**src/rtl/avalon_pio_bank.sv**
```systemverilog
// Multi-channel Avalon PIO bank: NUM_OUT output channels with atomic set/clear, NUM_IN
// synchronised input channels with edge capture and masked irq. Define PIO_DEBOUNCE_EN for input debounce.
module avalon_pio_bank #(
  parameter int unsigned       DATA_W          = 32,
  parameter int unsigned       NUM_OUT         = 4,
  parameter int unsigned       NUM_IN          = 2,
  parameter int unsigned       EDGE_MODE       = 0,
  parameter logic [DATA_W-1:0] OUT_RESET       = '0,
  parameter int unsigned       DEBOUNCE_CYCLES = 16
) (
  input  logic                      clk,
  input  logic                      reset_n,
  input  logic [7:0]                address,
  input  logic                      read,
  input  logic                      write,
  input  logic [DATA_W-1:0]         writedata,
  output logic [DATA_W-1:0]         readdata,
  output logic [NUM_OUT*DATA_W-1:0] out_export,
  input  logic [NUM_IN*DATA_W-1:0]  in_export,
  output logic                      irq
);

  localparam int unsigned InW = NUM_IN * DATA_W;

  typedef enum logic [2:0] {
    SelData = 3'd0,
    SelSet  = 3'd1,
    SelClr  = 3'd2,
    SelIn   = 3'd4,
    SelMask = 3'd5,
    SelCap  = 3'd6
  } sel_e;

  if (DATA_W < 1 || DATA_W > 32 || NUM_OUT < 1 || NUM_OUT > 32 || NUM_IN < 1 || NUM_IN > 32 ||
      EDGE_MODE > 2 || DEBOUNCE_CYCLES < 1) begin : g_param_check
    $error("avalon_pio_bank: parameter out of range");
  end

  logic [4:0] chan;
  sel_e       sel;
  assign chan = address[7:3];
  assign sel  = sel_e'(address[2:0]);

  // Output channels
  logic [DATA_W-1:0] data_q [NUM_OUT];
  logic [DATA_W-1:0] data_d [NUM_OUT];

  always_comb begin
    for (int c = 0; c < NUM_OUT; c++) begin
      data_d[c] = data_q[c];
      if (write && chan == 5'(c)) begin
        unique case (sel)
          SelData: data_d[c] = writedata;
          SelSet:  data_d[c] = data_q[c] | writedata;
          SelClr:  data_d[c] = data_q[c] & ~writedata;
          default: ;
        endcase
      end
    end
  end

  always_ff @(posedge clk or negedge reset_n) begin
    if (!reset_n) begin
      for (int c = 0; c < NUM_OUT; c++) data_q[c] <= OUT_RESET;
    end else begin
      for (int c = 0; c < NUM_OUT; c++) data_q[c] <= data_d[c];
    end
  end

  for (genvar c = 0; c < NUM_OUT; c++) begin : g_out
    assign out_export[c*DATA_W +: DATA_W] = data_q[c];
  end

  // Input channels
  logic [InW-1:0] sync1_q, sync2_q, prev_q, filt;
  logic [InW-1:0] mask_q, mask_d, cap_q, cap_d, w1c;
  logic [InW-1:0] rise, fall, edge_det;
  logic [1:0]     arm_q;
  logic           armed;

`ifdef PIO_DEBOUNCE_EN
  localparam int unsigned CntW = $clog2(DEBOUNCE_CYCLES) + 1;

  logic [InW-1:0]  sync3_q, filt_q, filt_d;
  logic [CntW-1:0] cnt_q [NUM_IN];
  logic [CntW-1:0] cnt_d [NUM_IN];

  // Any change of sync2 restarts the window; filt follows once sync2 has held for the window.
  always_comb begin
    filt_d = filt_q;
    for (int c = 0; c < NUM_IN; c++) begin
      cnt_d[c] = cnt_q[c];
      if (sync2_q[c*DATA_W +: DATA_W] != sync3_q[c*DATA_W +: DATA_W]) begin
        cnt_d[c] = '0;
      end else if (sync2_q[c*DATA_W +: DATA_W] != filt_q[c*DATA_W +: DATA_W]) begin
        if (cnt_q[c] == CntW'(DEBOUNCE_CYCLES - 1)) begin
          filt_d[c*DATA_W +: DATA_W] = sync2_q[c*DATA_W +: DATA_W];
          cnt_d[c]                   = '0;
        end else begin
          cnt_d[c] = cnt_q[c] + CntW'(1);
        end
      end
    end
  end

  always_ff @(posedge clk or negedge reset_n) begin
    if (!reset_n) begin
      sync3_q <= '0;
      filt_q  <= '0;
      for (int c = 0; c < NUM_IN; c++) cnt_q[c] <= '0;
    end else begin
      sync3_q <= sync2_q;
      filt_q  <= filt_d;
      for (int c = 0; c < NUM_IN; c++) cnt_q[c] <= cnt_d[c];
    end
  end

  assign filt = filt_q;
`else
  assign filt = sync2_q;
`endif

  assign rise     = filt & ~prev_q;
  assign fall     = ~filt & prev_q;
  assign edge_det = (EDGE_MODE == 0) ? rise : (EDGE_MODE == 1) ? fall : (rise | fall);
  // Edges are ignored while the synchroniser/history pipeline fills after reset.
  assign armed    = (arm_q == 2'd3);

  always_comb begin
    w1c    = '0;
    mask_d = mask_q;
    for (int c = 0; c < NUM_IN; c++) begin
      if (write && chan == 5'(c)) begin
        if (sel == SelMask) mask_d[c*DATA_W +: DATA_W] = writedata;
        if (sel == SelCap)  w1c[c*DATA_W +: DATA_W]    = writedata;
      end
    end
    // A fresh edge beats a simultaneous W1C on the same bit.
    cap_d = (cap_q & ~w1c) | (armed ? edge_det : '0);
  end

  // Read mux; unmapped or reserved selects read as zero.
  logic [DATA_W-1:0] rdata;

  always_comb begin
    rdata = '0;
    for (int c = 0; c < NUM_OUT; c++) begin
      if (chan == 5'(c) && sel == SelData) rdata = data_q[c];
    end
    for (int c = 0; c < NUM_IN; c++) begin
      if (chan == 5'(c)) begin
        unique case (sel)
          SelIn:   rdata = filt[c*DATA_W +: DATA_W];
          SelMask: rdata = mask_q[c*DATA_W +: DATA_W];
          SelCap:  rdata = cap_q[c*DATA_W +: DATA_W];
          default: ;
        endcase
      end
    end
  end

  logic [DATA_W-1:0] readdata_q;
  logic              irq_q;

  always_ff @(posedge clk or negedge reset_n) begin
    if (!reset_n) begin
      sync1_q    <= '0;
      sync2_q    <= '0;
      prev_q     <= '0;
      mask_q     <= '0;
      cap_q      <= '0;
      arm_q      <= '0;
      readdata_q <= '0;
      irq_q      <= 1'b0;
    end else begin
      sync1_q <= in_export;
      sync2_q <= sync1_q;
      prev_q  <= filt;
      mask_q  <= mask_d;
      cap_q   <= cap_d;
      if (!armed) arm_q <= arm_q + 2'd1;
      if (read) readdata_q <= rdata;
      irq_q <= |(cap_q & mask_q);
    end
  end

  assign readdata = readdata_q;
  assign irq      = irq_q;

endmodule

```
**config.mk**
```make
export PLATFORM = ihp-sg13g2
export DESIGN_NAME = avalon_pio_bank
export DESIGN_NICKNAME = d
export VERILOG_FILES = /design/src/rtl/avalon_pio_bank.sv
export SDC_FILE = /design/constraint.sdc
export NUM_CORES = 1
export LEC_CHECK = 0
export BUFFER_PORTS_ARGS = -buffer_cell sg13g2_buf_2
export CORE_UTILIZATION = 40
export CTS_CLUSTER_SIZE = 4
export DETAILED_ROUTE_END_ITERATION = 10
export GPL_TIMING_DRIVEN = 0
export PLACE_DENSITY_LB_ADDON = 0.05
export SLEW_MARGIN = 30
export SYNTH_ARGS = -nofsm -noshare
export SYNTH_HDL_FRONTEND = slang
export SYNTH_SLANG_ARGS = --single-unit
```
**constraint.sdc**
```tcl
create_clock -name clk -period 2.42 [get_ports clk]
set_clock_uncertainty 0.15 [all_clocks]
set_input_delay 0.484 -clock clk [delete_from_list [all_inputs] [get_ports clk]]
set_output_delay 0.484 -clock clk [all_outputs]
set_load 0.02 [all_outputs]
```
==> results of run 1 <==
==> placed cells by master, fill, tap and decap left out <==
cell,Yosys,final
dlygate4sd3_1,0,64
nor3_2,1,1
and2_1,2,2
buf_8,4,4
nand3_1,2,2
nor2b_1,2,2
inv_1,34,35
a22oi_1,160,160
buf_16,3,180
nand2b_2,1,1
nor2_1,33,33
a21oi_2,1,1
nand2_1,155,155
and4_1,2,2
a21oi_1,36,36
a21o_1,1,1
buf_2,34,297
nor4_2,3,3
nor2_2,2,2
nor4_1,3,3
or4_1,3,3
buf_1,56,241
and3_1,4,4
nand2b_1,102,102
buf_4,17,17
mux2_1,128,128
or2_1,38,38
nand4_1,42,42
nor3_1,2,2
o21ai_1,328,328
dfrbpq_1,483,483
==> layer usage <==
layer	vias to the layer above	wire (microns)	GRT usage [%]
Metal1	7823	-	-
Metal2	7874	49500	27.7
Metal3	600	52800	21.8
Metal4	29	5440	0.545
Metal5	-	330	0.0337
==> worst max-delay path: stages <==
cell	delay, ps
buf_2	70
buf_2	90
buf_1	190
nor2b_1	160
buf_2	120
buf_1	240
buf_1	210
buf_1	320
a22oi_1	230
or2_1	200
nand4_1	90
mux2_1	100
==> cells in the mapped netlist (all sizes together), types with 3 or more instances <==
cell and instances:
a21oi 37, nor2 35, nand4 42, dfrbpq 483, or2 38, buf 114, nand2b 103, or4 3
o21ai 328, nor3 3, mux2 128, nand2 155, nor4 6, and3 4, inv 34, a22oi 160
==> worst max-delay path by stage <==
| stage | slack [ps] | from | to | cells after the start |
|---|---|---|---|---|
| 6_report | 40 | address[0] | readdata[9] | 12 |
| 5_1_grt | 70 | address[0] | readdata[9] | 12 |
| 4_1_cts | 40 | address[1] | readdata[18] | 12 |
| 3_5_place_dp | -640 | address[1] | readdata[18] | 12 |
| 3_3_place_gp | -4500 | reset_n | readdata[28] | 1 |
| 2_1_floorplan | 690 | address[1] | readdata[16] | 9 |
==> power groups by stage <==
stage          combinational, uW  sequential, uW  clock, uW
2_1_floorplan                367           11400          0
3_3_place_gp                1040           11600          0
3_5_place_dp                1110           11400          0
4_1_cts                     1170           11300      14200
5_1_grt                     1270           11300      14600
6_report                    1180           11300      14200
==> timing repair <==
item	CTS	global route
endpoints found under the hold margin	59	5
gates resized for setup	2	1
hold buffers	59	5
endpoints found under the setup margin	14	14
==> layout make-up <==
class / instances / area, sq um
buffer: 114 / 1190
clock buffer: 177 / 8030
clock inverter: 1 / 5.44
fill: 4582 / 39500
inverter: 34 / 185
multi-input combinational: 1051 / 10800
sequential: 483 / 23700
timing repair buffer: 512 / 4770
==> kinds of logic (layout without fill, tap and decap cells) <==
| logic type | Yosys count | after routing | synth area share [%] |
|---|---|---|---|
| DFF | 483 | 483 | 66.0 |
| AOI/OAI and AO/OA | 526 | 526 | 14.1 |
| and+or+nand+nor | 397 | 397 | 9.59 |
| buffers and inverters | 148 | 838 | 3.84 |
| muxes | 128 | 128 | 6.48 |
==> state kept, by name (all words and copies together) (netlist names) <==
| signal | count |
|---|---|
| arm_q | 2 |
| cap_q | 64 |
| filt | 64 |
| irq | 1 |
| mask_q | 64 |
| out_export | 128 |
| prev_q | 64 |
| readdata | 32 |
| sync1_q | 64 |
==> through the flow <==
| step | instances | utilization, % | hold WS (ps) | setup slack [ps] |
|---|---|---|---|---|
| 2_1_floorplan | 1682 | - | 33.6 | 689 |
| 3_5_place_dp | 2130 | 44.9 | 34.2 | -639 |
| 3_3_place_gp | 1942 | 43.4 | 34.3 | -4500 |
| 4_1_cts | 2367 | 55.1 | 0.759 | 38.7 |
| 6_report | 2372 | 55.2 | 38.4 | 35.8 |
| 5_1_grt | 2372 | 55.2 | 36.7 | 72.8 |
==> reports/qor.yml, run 1 <==
status:
  status: "finished, violations left"
  violations: "fanout limit"
clock_network:
  htreeDepth: 5
  cts_made_buffers: 170
  postCtsSetupBuffers: 0
  path_clk_slew_ps: 20
  root_buffer: "buf_16"
  cts_tree: "built"
  cts_sinks: 483
  insertion_delay_ps: 400
  ctsLongestPathBuffers: 4
synth:
  synth_top_area_share_pct: 66.0
  ys.warnings.count: 1
  synthTopCellsByArea: "dfrbpq_1 66%, o21ai_1 8.3%, mux2_1 6.5%, a22oi_1 4.8%, nand2_1 3.1%"
  ys_types: 30
  synth_ff_type: "dfrbpq_1"
  synth.cell_area_sq_um: 35900
  ys_seq_area_share_pct: 66.0
  yosys_register_bits: 483
  syn_area_per_cell_sq_um: 21.3
  yosys.area.top_type: "dfrbpq_1"
  syn_inst: 1682
  syn_nets: 1790
sta:
  rsz0062_at_grt: "false"
  period_needed_ps: 2380
  relSlewSlack_pct: 75.5
  fin_crit_sh_pct: 98.5
  finalSetupViolations: 0
  setup_tns_ps: 0
  fmax_ghz: 0.419
  hold_viol_final: 0
  tightest_slew_ps: 614
  maxSlewViolCount: 0
  drv_fanout: 1
global_routing:
  grt_pass1_vias: 16900
  grt-ovfl-total: 0
  antenna_found_initial: 0
  grt.total_usage_pct: 12.4
  grt_max_degree: 17
  grt_pass1_wl_microns: 149000
min_path:
  holdPathStages: 0
  hold_path_class: "flop to flop"
  hp-start: "sync1_q[63]"
  hold_end: "filt[63]"
route:
  final_antenna_net_count: 0
  drt_pass1_iterations: 5
  drt-initial-drc-count: 1169
  remaining_drc_errors: 0
  routed_wl_microns: 108000
  wl_per_cell_microns: 45.6
  drt-vias-per-instance: 6.88
  via_count: 16326
critical_path:
  critical_path_class: "input pin to flop"
  timing.rr.end: "cap_q[7]"
  crit_path_end_kind: "flop"
  r2r_cells: 6
  cp-start-kind: "input pin"
  r2r_slack_ps: 820
  arrival_ps: 2510
  r2r_start: "arm_q[0]"
  cp.required_ps: 2550
  worstPathMaxFanout: 8
pwr:
  p_comb_share_pct: 4.4
  switchingPower_uw: 4540
  swShare_pct: 17.0
  ir_worst_vdd_mv: 28.1
  fin_total_pwr_uw: 26700
  power_frac_seq_pct: 42.4
  p_clk_share_pct: 53.2
  power_density_nw_per_um2: 548
  intPower_uw: 22100
  p_leak_uw: 2.92
layout:
  drive_above_1_share_pct: 21.3
  n_antenna_cell: 0
  area_growth_pct: 35.7
  num-nets-final: 2474
  final_cell_area_sq_um: 48700
floorplanning:
  die_h_microns: 334
  rows: 78
  dieArea_sq_um: 112000
  core_area_sq_um: 88200
  initial_utilization_pct: 40.7
  die_width_microns: 334
  top_level_ports: 269
  taps: 0
place:
  dp_hpwl_microns: 84600
  placed_area_sq_um: 39600
  portBuffers: 260
  gp_congestion: 0.492
flow_run:
  maxCapViolations: 0
Power figures use the tool's default switching activity.
==> run 2, diff against run 1 <==
- clock period: 2.42 -> 2.9 ns (I/O delays scaled with it)
==> run 2 against run 1 <==
- clock power is 16% lower
- core utilization is 1.2 points lower
- first-iteration DRC count is 3.0% higher
- design area is 2.2% lower
- non-clock buffer count is 64 lower
- die area stayed put
- setup slack better by 52 ps
- the flow still finishes with violations (fanout limit)
- cell count is 2.7% lower
- sequential power is 17% lower
- global-route usage hardly changed
- combinational power is 21% lower
==> reports/qor.yml, run 2 (same netlist as run 1, synthesis figures left out) <==
sta:
  setup_tns_ps: 0  # unchanged
  relSlewSlack_pct: 75.4  # about the same
  hold_viol_final: 0  # unchanged
  finalSetupViolations: 0  # unchanged
  rsz0062_at_grt: "false"
  maxSlewViolCount: 0  # unchanged
  drv_fanout: 1  # unchanged
  tightest_slew_ps: 616  # +1.51 ps
  fin_crit_sh_pct: 97.0
  fin_ws_ps: 87.3  # +51.6 ps
  period_needed_ps: 2810
  fmax_ghz: 0.356
route:
  remaining_drc_errors: 0  # unchanged
  routed_wl_microns: 108000  # -0.36%
  drt_pass1_iterations: 5  # unchanged
  wl_per_cell_microns: 46.7  # +2.4%
  final_antenna_net_count: 0  # unchanged
  drt-initial-drc-count: 1204  # +3.0%
  via_count: 16145  # -1.1%
  drt-vias-per-instance: 7.00  # +1.6%
critical_path:
  startpoint: "address[1]"
  timing.rr.end: "cap_q[7]"
  cp-endpoint: "readdata[18]"
  r2r_cells: 6  # unchanged
  cp.required_ps: 3020  # +470 ps
  arrival_ps: 2930  # +420 ps
  critical_path_class: "input pin to flop"
  crit_path_end_kind: "flop"
  r2r_start: "arm_q[0]"
  worstPathMaxFanout: 8  # unchanged
  cp-start-kind: "input pin"
  r2r_slack_ps: 1320  # +500 ps
min_path:
  hold_path_class: "flop to flop"
pwr:
  ir_worst_vdd_mv: 23.5  # -16%
  p_leak_uw: 2.97  # +1.4%
  power_density_nw_per_um2: 467  # -15%
  fin_total_pwr_uw: 22200  # -17%
layout:
  drive_above_1_share_pct: 21.8  # +0.46 points
  largest_reg_flops: 128  # unchanged
  area_growth_pct: 32.8
  num-nets-final: 2410  # -2.6%
  multi_input_area_sq_um: 10800  # unchanged
  layout_commonest_cell: "dfrbpq_1"
  final-instance-count-excl-fill: 2308  # -2.7%
  nFillCells: 4653  # +1.5%
  n_antenna_cell: 0  # unchanged
  seq_area_sq_um: 23700  # unchanged
  final_cell_mix: "483 x dfrbpq_1, 328 x o21ai_1, 294 x buf_2"
  final_cell_area_sq_um: 47600  # -2.2%
place:
  dp_hpwl_microns: 84600  # unchanged
  dp_cells: 2130  # unchanged
  gp_congestion: 0.492  # unchanged
  pre_cts_ws_ps: -255  # +384 ps
  portBuffers: 260  # unchanged
  placed_area_sq_um: 39600  # unchanged
status:
  violations: "fanout limit"
  status: "finished, violations left"
clock_network:
  cts_tree: "built"
  cts_made_buffers: 170  # unchanged
  path_clk_slew_ps: 20  # about the same
  cts_sinks: 483  # unchanged
  ctsHoldBuffers: 0  # -100%
  ctsLongestPathBuffers: 4  # unchanged
  post_cts_resized: 0  # -2
  root_buffer: "buf_16"
  htreeDepth: 5  # unchanged
  postCtsSetupBuffers: 0  # unchanged
  insertion_delay_ps: 400  # about the same
global_routing:
  grt.total_usage_pct: 12.4  # -0.021 points
  antenna_found_initial: 0  # unchanged
  grt-ovfl-total: 0  # unchanged
  grt_pass1_vias: 16721  # -1.1%
  grt_max_degree: 17  # unchanged
  grt_pass1_wl_microns: 148000  # -0.39%
floorplanning:
  core_area_sq_um: 88200  # unchanged
  taps: 0  # unchanged
  die_width_microns: 334  # unchanged
  rows: 78  # unchanged
  top_level_ports: 269  # unchanged
  dieArea_sq_um: 112000  # unchanged
  initial_utilization_pct: 40.7  # unchanged
  die_h_microns: 334  # unchanged
flow_run:
  maxCapViolations: 0  # unchanged
## run 2: cell count changes in the layout (fill, tap and decap cells not counted), sizes merged
cell,change
dlygate4sd3,-64
## run 2: final cells by class
class | count | area share [%]
buffer | 114 | 2.50
clock buffer | 177 | 16.9
clock inverter | 1 | 0.0114
inverter | 34 | 0.389
multi-input combinational | 1051 | 22.7
sequential | 483 | 49.7
timing repair buffer | 448 | 7.82
## run 2: per-stage QoR
step	utilization (%)	hold slack, ps
5_1_grt	54.0	36.7
4_1_cts	54.0	36.2
2_1_floorplan	-	33.6
6_report	54.0	38.3
3_5_place_dp	44.9	34.2
3_3_place_gp	43.4	34.3
## run 2: metal layers
| layer | vias up | share of wire, % | wire length, microns | track usage [%] |
|---|---|---|---|---|
| Metal1 | 7691 | - | - | - |
| Metal2 | 7827 | 45 | 48900 | 27.6 |
| Metal3 | 583 | 49 | 52900 | 21.9 |
| Metal4 | 44 | 5.1 | 5480 | 0.545 |
| Metal5 | - | 0.39 | 416 | 0.0337 |
## run 2: critical path: stages
cell and delay [ps]:
buf_4 80, buf_4 90, buf_1 280, buf_4 220, buf_1 290, buf_2 180, buf_1 280, mux2_1 230
a22oi_1 130, nand2b_1 110, nand4_1 260, mux2_1 180
## run 2: power breakdown
group | total, uW | internal, uW | switching, uW
Combinational | 930 | 333 | 597
Clock | 11900 | 8840 | 3010
Sequential | 9430 | 9260 | 176
Total | 22200 | 18400 | 3780
## run 2: worst min-delay path by stage
stage	startpoint	end	slack (ps)	depth (start not counted)
2_1_floorplan	sync1_q[0]	filt[0]	30	0
3_3_place_gp	sync1_q[59]	filt[59]	30	0
3_5_place_dp	sync1_q[32]	filt[32]	30	0
4_1_cts	sync1_q[54]	filt[54]	40	0
5_1_grt	sync1_q[27]	filt[27]	40	0
6_report	sync1_q[55]	filt[55]	40	0
==> run 3, diff against run 2 <==
- CELL_PAD_IN_SITES_DETAIL_PLACEMENT: default -> 1
- CELL_PAD_IN_SITES_GLOBAL_PLACEMENT: default -> 1
==> run 3 against run 2 <==
- the flow still finishes with violations (fanout limit)
- non-clock buffer count up 1
- via count up 0.72%
- clock power about the same
- setup slack better by 150 ps
- first-iteration DRC count down 22%
- critical endpoint is now readdata[21]
- largest power group unchanged
==> reports/qor.yml, run 3 (same netlist as run 1, synthesis figures left out) <==
route:
  routed_wl_microns: 112000  # +4.3%
  remaining_drc_errors: 0  # unchanged
  via_count: 16261  # +0.72%
  wl_per_cell_microns: 48.6  # +4.2%
  drt_pass1_iterations: 5  # unchanged
  final_antenna_net_count: 0  # unchanged
  drt-vias-per-instance: 7.04  # +0.67%
  drt-initial-drc-count: 935  # -22%
layout:
  final_cell_mix: "483 x dfrbpq_1, 328 x o21ai_1, 294 x buf_2"
  largest_reg_flops: 128  # unchanged
  layout_commonest_cell: "dfrbpq_1"
  multi_input_area_sq_um: 10800  # unchanged
  post-route-util_pct: 54.0  # about the same
  area_growth_pct: 32.8  # about the same
  n_antenna_cell: 0  # unchanged
  num-nets-final: 2411  # +0.041%
  seq_area_sq_um: 23700  # unchanged
  nFillCells: 5202  # +12%
  drive_above_1_share_pct: 21.8  # about the same
clock_network:
  path_clk_slew_ps: 20  # about the same
  cts_sinks: 483  # unchanged
  postCtsSetupBuffers: 0  # unchanged
  ctsLongestPathBuffers: 4  # unchanged
  ctsHoldBuffers: 0  # unchanged
  htreeDepth: 5  # unchanged
  cts_made_buffers: 170  # unchanged
  insertion_delay_ps: 400  # about the same
  post_cts_resized: 0  # unchanged
  cts_tree: "built"
  root_buffer: "buf_16"
floorplanning:
  dieArea_sq_um: 112000  # unchanged
  initial_utilization_pct: 40.7  # unchanged
  core_area_sq_um: 88200  # unchanged
  die_width_microns: 334  # unchanged
  taps: 0  # unchanged
  die_h_microns: 334  # unchanged
  top_level_ports: 269  # unchanged
  rows: 78  # unchanged
critical_path:
  arrival_ps: 2790  # -140 ps
  r2r_slack_ps: 1290  # -30 ps
  cp-start-kind: "input pin"
  cp.required_ps: 3030  # about the same
  critical_path_class: "input pin to flop"
  crit_path_end_kind: "flop"
  worstPathMaxFanout: 8  # unchanged
pwr:
  ir_worst_vdd_mv: 13.4  # -43%
  p_leak_uw: 2.79  # -5.9%
  power_density_nw_per_um2: 467  # about the same
  fin_total_pwr_uw: 22200  # about the same
sta:
  tightest_slew_ps: 624  # +8.12 ps
  finalSetupViolations: 0  # unchanged
  drv_fanout: 1  # unchanged
  fin_crit_sh_pct: 91.7  # -5.2 points
  rsz0062_at_grt: "false"
  fmax_ghz: 0.376  # +5.7%
  relSlewSlack_pct: 75.1  # -0.32 points
  period_needed_ps: 2660  # -152 ps
  maxSlewViolCount: 0  # unchanged
  hold_viol_final: 0  # unchanged
place:
  gp_congestion: 0.500  # +1.6%
  portBuffers: 260  # unchanged
  dp_hpwl_microns: 86800  # +2.6%
global_routing:
  grt_pass1_vias: 16889  # +1.0%
  grt_pass1_wl_microns: 156000  # +5.3%
  grt-ovfl-total: 0  # unchanged
  grt_max_degree: 17  # unchanged
  grt.total_usage_pct: 13.0  # +0.57 points
  antenna_found_initial: 0  # unchanged
status:
  violations: "fanout limit"
  status: "finished, violations left"
flow_run:
  maxCapViolations: 0  # unchanged
min_path:
  hold_path_class: "flop to flop"
[run 3: changes by cell type in the layout (fill, tap and decap cells not counted), sizes merged]
| cell | delta |
|---|---|
| buf | +1 |
[run 3: worst max-delay path: stages]
cell	delay [ps]
buf_4	80
buf_4	100
buf_1	210
buf_4	180
buf_1	310
buf_2	200
buf_1	330
mux2_1	240
a22oi_1	80
nand2b_1	100
nand4_1	210
mux2_1	170
[run 3: through the flow]
stage	instances	setup TNS (ps)	instance area, sq um	setup slack, ps	hold slack [ps]
after floorplan	1682	0	35900	1070	33.6
after global placement	1942	-1856870	38200	-4050	34.0
after detailed placement	2131	-605	39600	-116	34.8
after CTS	2309	0	47600	340	38.2
after global routing	2309	0	47600	223	26.0
final	2309	0	47600	239	38.9
[run 3: cell type report]
cell class / count / area share, %
Buffer: 114 / 2.50
Clock buffer: 177 / 16.9
Clock inverter: 1 / 0.0114
Inverter: 34 / 0.389
Multi-Input combinational cell: 1051 / 22.7
Sequential cell: 483 / 49.7
Timing Repair Buffer: 449 / 7.83
[run 3: power breakdown]
part	internal (uW)	switching [uW]	total [uW]
Clock	8840	3040	11900
Combinational	333	572	905
Sequential	9260	185	9440
Total	18400	3800	22200
[run 3: worst paths after layout]
path                                endpoint  depth (start not counted)         from
min in group asynchronous         prev_q[42]                          3      reset_n
worst min-delay path                filt[43]                          0  sync1_q[43]
worst max register to register     cap_q[29]                          6     arm_q[0]
worst min register to register      filt[43]                          0  sync1_q[43]
worst max-delay path            readdata[21]                         12   address[1]
max in group asynchronous           filt[26]                          6      reset_n
[run 3: routing by layer]
layer	vias to the layer above	GRT usage, %	wire length, microns	share of wire [%]
Metal4	2	0.129	3150	2.8
Metal1	7693	-	-	-
Metal2	8176	31.1	57300	51
Metal5	-	0	1	0.00089
Metal3	390	21.5	51800	46
